==> config.mk <==
export PLATFORM = ihp-sg13g2
export DESIGN_NAME = mux_rr_stream
export DESIGN_NICKNAME = d
export VERILOG_FILES = /design/src/rtl/mux_pkg.sv /design/src/rtl/mux_rr_stream_rr_arbiter.sv /design/src/rtl/mux_rr_stream.sv
export SDC_FILE = /design/constraint.sdc
export NUM_CORES = 1
export LEC_CHECK = 0
export ABC_AREA = 1
export BUFFER_PORTS_ARGS = -buffer_cell sg13g2_buf_2
export CORE_MARGIN = 20
export CORE_UTILIZATION = 45
export CTS_BUF_LIST = sg13g2_buf_4 sg13g2_buf_8
export DETAILED_ROUTE_END_ITERATION = 16
export PLACE_DENSITY = 0.73
export SLEW_MARGIN = 20
export SYNTH_ARGS = -nofsm -noshare
export SYNTH_HDL_FRONTEND = slang
export SYNTH_HIERARCHICAL = 1
export SYNTH_SLANG_ARGS = --single-unit
==> constraint.sdc <==
create_clock -name clk -period 2.25 [get_ports clk]
set_input_delay 0.1125 -clock clk [delete_from_list [all_inputs] [get_ports clk]]
set_output_delay 0.1125 -clock clk [all_outputs]
set_load 0.01 [all_outputs]
==> src/rtl/mux_pkg.sv <==
// Shared constants and helpers for the round-robin / select-driven stream mux.
package mux_pkg;

  localparam int MODE_SEL = 0;
  localparam int MODE_RR  = 1;

  // Channel-index width: ceil(log2(n)), but never below one bit.
  function automatic int chan_w(input int n);
    return (n > 2) ? $clog2(n) : 1;
  endfunction

endpackage

==> src/rtl/mux_rr_stream_rr_arbiter.sv <==
// Round-robin arbiter: grants the first requester found after ptr, wrapping at N.
module rr_arbiter
  import mux_pkg::*;
#(
  parameter int N = 4,
  localparam int CW = chan_w(N)
) (
  input  logic [N-1:0]  req,
  input  logic [CW-1:0] ptr,
  output logic [N-1:0]  gnt,
  output logic [CW-1:0] gnt_idx
);

  // Scan from farthest to nearest so the channel right after ptr is written
  // last and therefore wins.
  always_comb begin
    // NOTE: every output gets a default before the loop so no path through
    // this block leaves a signal unassigned, which would infer a latch.
    gnt     = '0;
    gnt_idx = '0;
    for (int off = N; off >= 1; off--) begin
      if (req[(int'(ptr) + off) % N]) begin
        gnt                           = '0;
        gnt[(int'(ptr) + off) % N]    = 1'b1;
        gnt_idx                       = CW'((int'(ptr) + off) % N);
      end
    end
  end

endmodule

==> src/rtl/mux_rr_stream.sv <==
// N-to-1 stream mux with a single registered output stage; channel choice is
// either select-driven or round-robin.
module mux_rr_stream
  import mux_pkg::*;
#(
  parameter int WIDTH = 8,
  parameter int N     = 4,
  parameter int MODE  = MODE_RR,
  localparam int CW   = chan_w(N)
) (
  input  logic               clk,
  input  logic               rst_n,
  input  logic [N-1:0]       in_valid,
  input  logic [N*WIDTH-1:0] in_data,
  output logic [N-1:0]       in_ready,
  input  logic [CW-1:0]      sel,
  output logic               out_valid,
  output logic [WIDTH-1:0]   out_data,
  output logic [CW-1:0]      out_chan,
  input  logic               out_ready
);

  logic [N-1:0]     rr_gnt;
  logic [CW-1:0]    rr_idx;
  logic [N-1:0]     gnt;
  logic [CW-1:0]    gnt_idx;
  logic             accept;
  logic             load;

  logic             out_valid_d, out_valid_q;
  logic [WIDTH-1:0] out_data_d,  out_data_q;
  logic [CW-1:0]    out_chan_d,  out_chan_q;
  logic [CW-1:0]    ptr_d,       ptr_q;

  rr_arbiter #(.N(N)) u_arb (
    .req     (in_valid),
    .ptr     (ptr_q),
    .gnt     (rr_gnt),
    .gnt_idx (rr_idx)
  );

  always_comb begin
    gnt     = '0;
    gnt_idx = '0;
    if (MODE == MODE_SEL) begin
      // An out-of-range select simply grants nobody.
      if (int'(sel) < N && in_valid[sel]) begin
        gnt[sel] = 1'b1;
        gnt_idx  = sel;
      end
    end else begin
      gnt     = rr_gnt;
      gnt_idx = rr_idx;
    end
  end

  // The output slot is free when empty or when its word leaves this cycle.
  assign accept   = !out_valid_q || out_ready;
  assign load     = accept && (|gnt);
  assign in_ready = rst_n ? (gnt & {N{accept}}) : '0;

  always_comb begin
    out_valid_d = out_valid_q;
    out_data_d  = out_data_q;
    out_chan_d  = out_chan_q;
    ptr_d       = ptr_q;
    if (load) begin
      out_valid_d = 1'b1;
      out_data_d  = in_data[int'(gnt_idx)*WIDTH +: WIDTH];
      out_chan_d  = gnt_idx;
      ptr_d       = gnt_idx;
    end else if (out_ready) begin
      out_valid_d = 1'b0;
    end
  end

  // ptr resets to N-1 so the first round-robin search starts at channel 0.
  always_ff @(posedge clk or negedge rst_n) begin
    // NOTE: state flops use non-blocking assignments so every register
    // samples pre-edge values regardless of block evaluation order.
    if (!rst_n) begin
      out_valid_q <= 1'b0;
      out_data_q  <= '0;
      out_chan_q  <= '0;
      ptr_q       <= CW'(N - 1);
    end else begin
      out_valid_q <= out_valid_d;
      out_data_q  <= out_data_d;
      out_chan_q  <= out_chan_d;
      ptr_q       <= ptr_d;
    end
  end

  assign out_valid = out_valid_q;
  assign out_data  = out_data_q;
  assign out_chan  = out_chan_q;

endmodule

==> impl_metrics.tcl, run 1 <==
set metrics [dict create \
    grt_setup_unrepaired "no" \
    path_max_fanout 8 \
    io_pins 56 \
    hold_viol 0 \
    insertedDiodeCount 0 \
    reg2reg_from "ptr_q[0]" \
    reg2reg_to "out_data[2]" \
    ys.flop_type "dfrbpq_1" \
    antenna_found_initial 0 \
    worst_slew_pin_slew_ns 0.212 \
    stdcell_count 286 \
    overflow 0 \
    fmax_mhz 523 \
    netlist_instances 224 \
    postSynthAreaPerCell_um2 10.5 \
    setup_tns_ns 0 \
    yosysSeqAreaShare_pct 27.0 \
    end_kind "register" \
    drtIter0Drc 61 \
    root_buffer "buf_4" \
    routedWlPerCell_um 18.8 \
    maxSlewViolCount 0 \
    min-delay-path-class "in2reg" \
    io_buffers 53 \
    yosysMostFrequentCell "nand2_1" \
    cts_buffers 3 \
    cts_resized 0 \
    grt_pass1_wl_mm 8.60 \
    synthDistinctLibCells 19 \
    grt_usage_pct 6.10 \
    cts_setup_buffers 0 \
    startpoint "ptr_q[0]" \
    slew_headroom_pct 91.6 \
    critPathArrivalTime_ns 1.98 \
    die_h_um 112 \
    synthTopCellsByArea "nand2_1, dfrbpq_1, inv_1, nand3_1, nor2b_1" \
    cts_hold_buf 0 \
    period_needed_ns 1.91 \
    grt_pass1_vias 1477 \
    critical_path_class "reg2reg" \
    nets 328 \
    routed_wl_mm 5.37 \
    num_rows 18 \
    reg2reg_slack_ns 0.34 \
    taps 0 \
    placedCellCount 282 \
    viasPerCell 4.81 \
    cts_tree "built" \
    synth_warnings 4 \
    postLayoutCoreUtil_pct 58.1 \
    fill_cells 319 \
    setup-violations-final 0 \
    netlist_area_um2 2360 \
    dp_hpwl_mm 4.60 \
    synth.top_cells.by_count "nand2_1, inv_1, nand3_1, nor2_1, nor2b_1" \
    vias 1377 \
    drv_fanout 0 \
    yosysTopAreaCellShare_pct 29.2 \
    final_antenna_net_count 0 \
    core_um2 4900 \
    htreeDepth 1 \
    ys_ff_latch 13 \
    cp.required_ns 2.32 \
    grt_max_degree 9 \
    layout-drive-gt1-share_pct 24.8 \
    firstDrtPassIters 4 \
    worstSkewPairLatency_ns 0.18 \
    dieArea_um2 12600 \
    drv_cap 0 \
    fp.dieW_um 112 \
    postSynthNetCount 265 \
    cts_num_sinks 13 \
    area_growth_pct 20.8 \
    synth_top_cell_by_area "nand2_1" \
    critPathLaunchType "register" \
    crit_end "out_data[2]" \
    finalClockSkew_ns 0.00288 \
    place_congestion 0.579 \
    period_share_pct 85.0 \
    clockBufferDepth 2 \
    drc 0 \
    clk_pin_slew_worst_paths_ns 0.05 \
    outcome "completed" \
    initial_utilization_pct 48.1 \
    ff2ff_path_depth 18 \
]
==> flip-flops by register name (all words and copies together) (netlist names) <==
signal and flops:
out_valid 1, ptr_q 2, out_chan 2, out_data 8
==> worst min path at each step <==
stage	startpoint	endpoint	slack, ns	cells after the start
2_1_floorplan	rst_n	out_chan[0]	0.21	0
3_3_place_gp	out_chan[1]	out_chan[1]	0.28	2
3_5_place_dp	ptr_q[1]	ptr_q[1]	0.28	2
4_1_cts	out_ready	out_valid	0.14	4
5_1_grt	out_ready	out_valid	0.16	4
6_report	out_ready	out_valid	0.14	4
==> through the flow <==
step                worst slack [ns]  cell area [um^2]  hold slack [ns]
floorplan                      0.859              2360            0.210
global placement               0.338              2800            0.278
detailed placement             0.340              2800            0.283
CTS                            0.324              2850            0.143
global route                  0.0508              2850            0.157
finish                         0.337              2850            0.140
==> layer usage <==
metal / routed length, um / global-route usage [%] / up-vias
Metal3: 2530 / 10.2 / 8
Metal5: 0 / 0 / -
Metal2: 2780 / 14.9 / 558
Metal1: - / - / 811
Metal4: 64 / 0 / 0
==> cell type report <==
cell class                      instances  area (um^2)  share of cell area (%)
Inverter                               32          194                    6.82
Multi-Input combinational cell        173         1400                    49.2
Clock buffer                            3         43.5                    1.53
Timing Repair Buffer                   64          568                    19.9
Sequential cell                        13          637                    22.4
Clock inverter                          1         5.44                   0.191
==> critical path, stage by stage (launching register included) <==
cell and delay [ns]:
dfrbpq_1 0.18, inv_1 0.16, buf_1 0.19, nor2_1 0.08, nand2_1 0.07, nand2_2 0.06, nor2_2 0.11, inv_1 0.08
a21oi_2 0.06, nand3_1 0.07, nand2_1 0.04, nand2_1 0.18, inv_2 0.10, buf_1 0.15, nand2_1 0.07, nand3_1 0.05
nand2_1 0.06, nand2_1 0.04, nand2_1 0.05
==> cells in the final DEF, fill, tap and decap left out <==
cell type | netlist | layout
o21ai_1 | 10 | 10
nor2b_1 | 15 | 15
nor3_1 | 1 | 1
a21o_1 | 3 | 3
buf_4 | 0 | 4
nand3_1 | 15 | 15
inv_2 | 5 | 5
nor2_1 | 15 | 15
buf_2 | 1 | 53
nor2_2 | 2 | 2
nand2_2 | 4 | 4
nand2_1 | 95 | 95
a21oi_2 | 1 | 1
inv_1 | 25 | 26
inv_4 | 2 | 2
nand4_1 | 2 | 2
a21oi_1 | 2 | 2
buf_1 | 0 | 10
nand2b_1 | 8 | 8
dfrbpq_1 | 13 | 13
==> logic make-up after synthesis <==
| kind of cell | after synthesis | synth area share (%) |
|---|---|---|
| AO/OA/AOI/OAI | 16 | 6.85 |
| buffers and inverters | 38 | 13.6 |
| flip-flops | 13 | 27.0 |
| AND/OR/NAND/NOR | 157 | 52.5 |
Power of run 1 is left out: the tool's default activity adds up to more than one toggle a clock period on the data nets, which glitch-free logic cannot reach.
==> inputs of run 2 (changes only) <==
Settings changed: RECOVER_POWER set to 50.
==> impl_metrics.tcl, run 2 (synthesis gave the netlist of run 1 again) <==
set metrics [dict create \
    outcome "completed" \
    min-delay-path-class "in2reg" \
    routed_wl_mm 5.36 \
    dp_hpwl_mm 4.60 \
    cts_tree "built" \
    final_antenna_net_count 0 \
    drv_cap 0 \
    mostFrequentLayoutCell "nand2_1" \
    setup-violations-final 0 \
    vias 1376 \
    hold_viol 0 \
    period_share_pct 85.1 \
    overflow 0 \
    nets 328 \
    die_h_um 112 \
    initial_utilization_pct 48.1 \
    period_needed_ns 1.91 \
    grt_pass1_vias 1477 \
    cts_setup_buffers 0 \
    drc 0 \
    cts_buffers 3 \
    grt_setup_unrepaired "no" \
    grt_usage_pct 6.10 \
    io_buffers 53 \
    largest_reg_flops 8 \
    end_kind "register" \
    place_congestion 0.579 \
    worst_slew_pin_slew_ns 0.212 \
    dieArea_um2 12600 \
    viasPerCell 4.81 \
    core_um2 4900 \
    fp.dieW_um 112 \
    drv_fanout 0 \
    path_max_fanout 8 \
    reg2reg_from "ptr_q[0]" \
    antenna_found_initial 0 \
    clockBufferDepth 2 \
    startpoint "ptr_q[0]" \
    layout-drive-gt1-share_pct 22.0 \
    fmax_mhz 522 \
    area_growth_pct 20.2 \
    critical_path_class "reg2reg" \
    grt_max_degree 9 \
    routedWlPerCell_um 18.8 \
    root_buffer "buf_4" \
    cts_hold_buf 0 \
    hold_ws_ns 0.140 \
    min_from "out_ready" \
    clk_pin_slew_worst_paths_ns 0.05 \
    reg2reg_slack_ns 0.34 \
    cts_resized 0 \
    maxSlewViolCount 0 \
    io_pins 56 \
    multi_input_area_um2 1400 \
    insertedDiodeCount 0 \
    cp.required_ns 2.32 \
    taps 0 \
    critPathArrivalTime_ns 1.98 \
    cts_num_sinks 13 \
    slew_headroom_pct 91.5 \
    fill_cells 324 \
    num_rows 18 \
    worstSkewPairLatency_ns 0.18 \
    drtIter0Drc 61 \
    fin_ws_ns 0.336 \
    layout_common_cells "nand2_1, buf_2, inv_1, buf_1" \
    setup_tns_ns 0 \
    critPathLaunchType "register" \
    htreeDepth 1 \
    firstDrtPassIters 4 \
    grt_pass1_wl_mm 8.60 \
    pre_cts_ws_ns 0.340 \
    seqCellArea_um2 637 \
    finalClockSkew_ns 0.00255 \
]
## run 2: routing by layer
layer	up-vias	routed length (um)	global-route usage [%]
Metal3	8	2530	10.2
Metal5	-	0	0
Metal2	557	2770	14.9
Metal4	0	64	0
Metal1	811	-	-
## run 2: area by class of cell
type,instances,area share (%)
inverter,32,6.85
sequential,13,22.5
clock buffer,3,1.54
timing repair buffer,64,19.5
clock inverter,1,0.192
multi-input combinational,173,49.4
## run 2: per-stage QoR
step | std cells | utilization [%] | cell area (um^2)
finish | 286 | 57.9 | 2830
global route | 286 | 57.9 | 2830
CTS | 286 | 58.1 | 2850
detailed placement | 282 | 57.1 | 2800
global placement | 282 | 57.1 | 2800
floorplan | 224 | - | 2360
## run 2: final timing paths
path,end,depth (start not counted)
min in group asynchronous,out_chan[1],1
max,out_data[2],18
max in group asynchronous,out_data[2],2
max reg2reg,out_data[2],18
min,out_valid,4
min reg2reg,out_data[3],2
## run 2: critical path, cell delays in order, from the launching register on
cell      delay [ns]
dfrbpq_1        0.18
inv_1           0.16
buf_1           0.19
nor2_1          0.08
nand2_1         0.07
nand2_2         0.06
nor2_2          0.11
inv_1           0.08
a21oi_2         0.06
nand3_1         0.07
nand2_1         0.04
nand2_1         0.18
inv_2           0.10
buf_1           0.15
nand2_1         0.07
nand3_1         0.05
nand2_1         0.06
nand2_1         0.04
nand2_1         0.05
Power of run 2 is left out for the same reason.
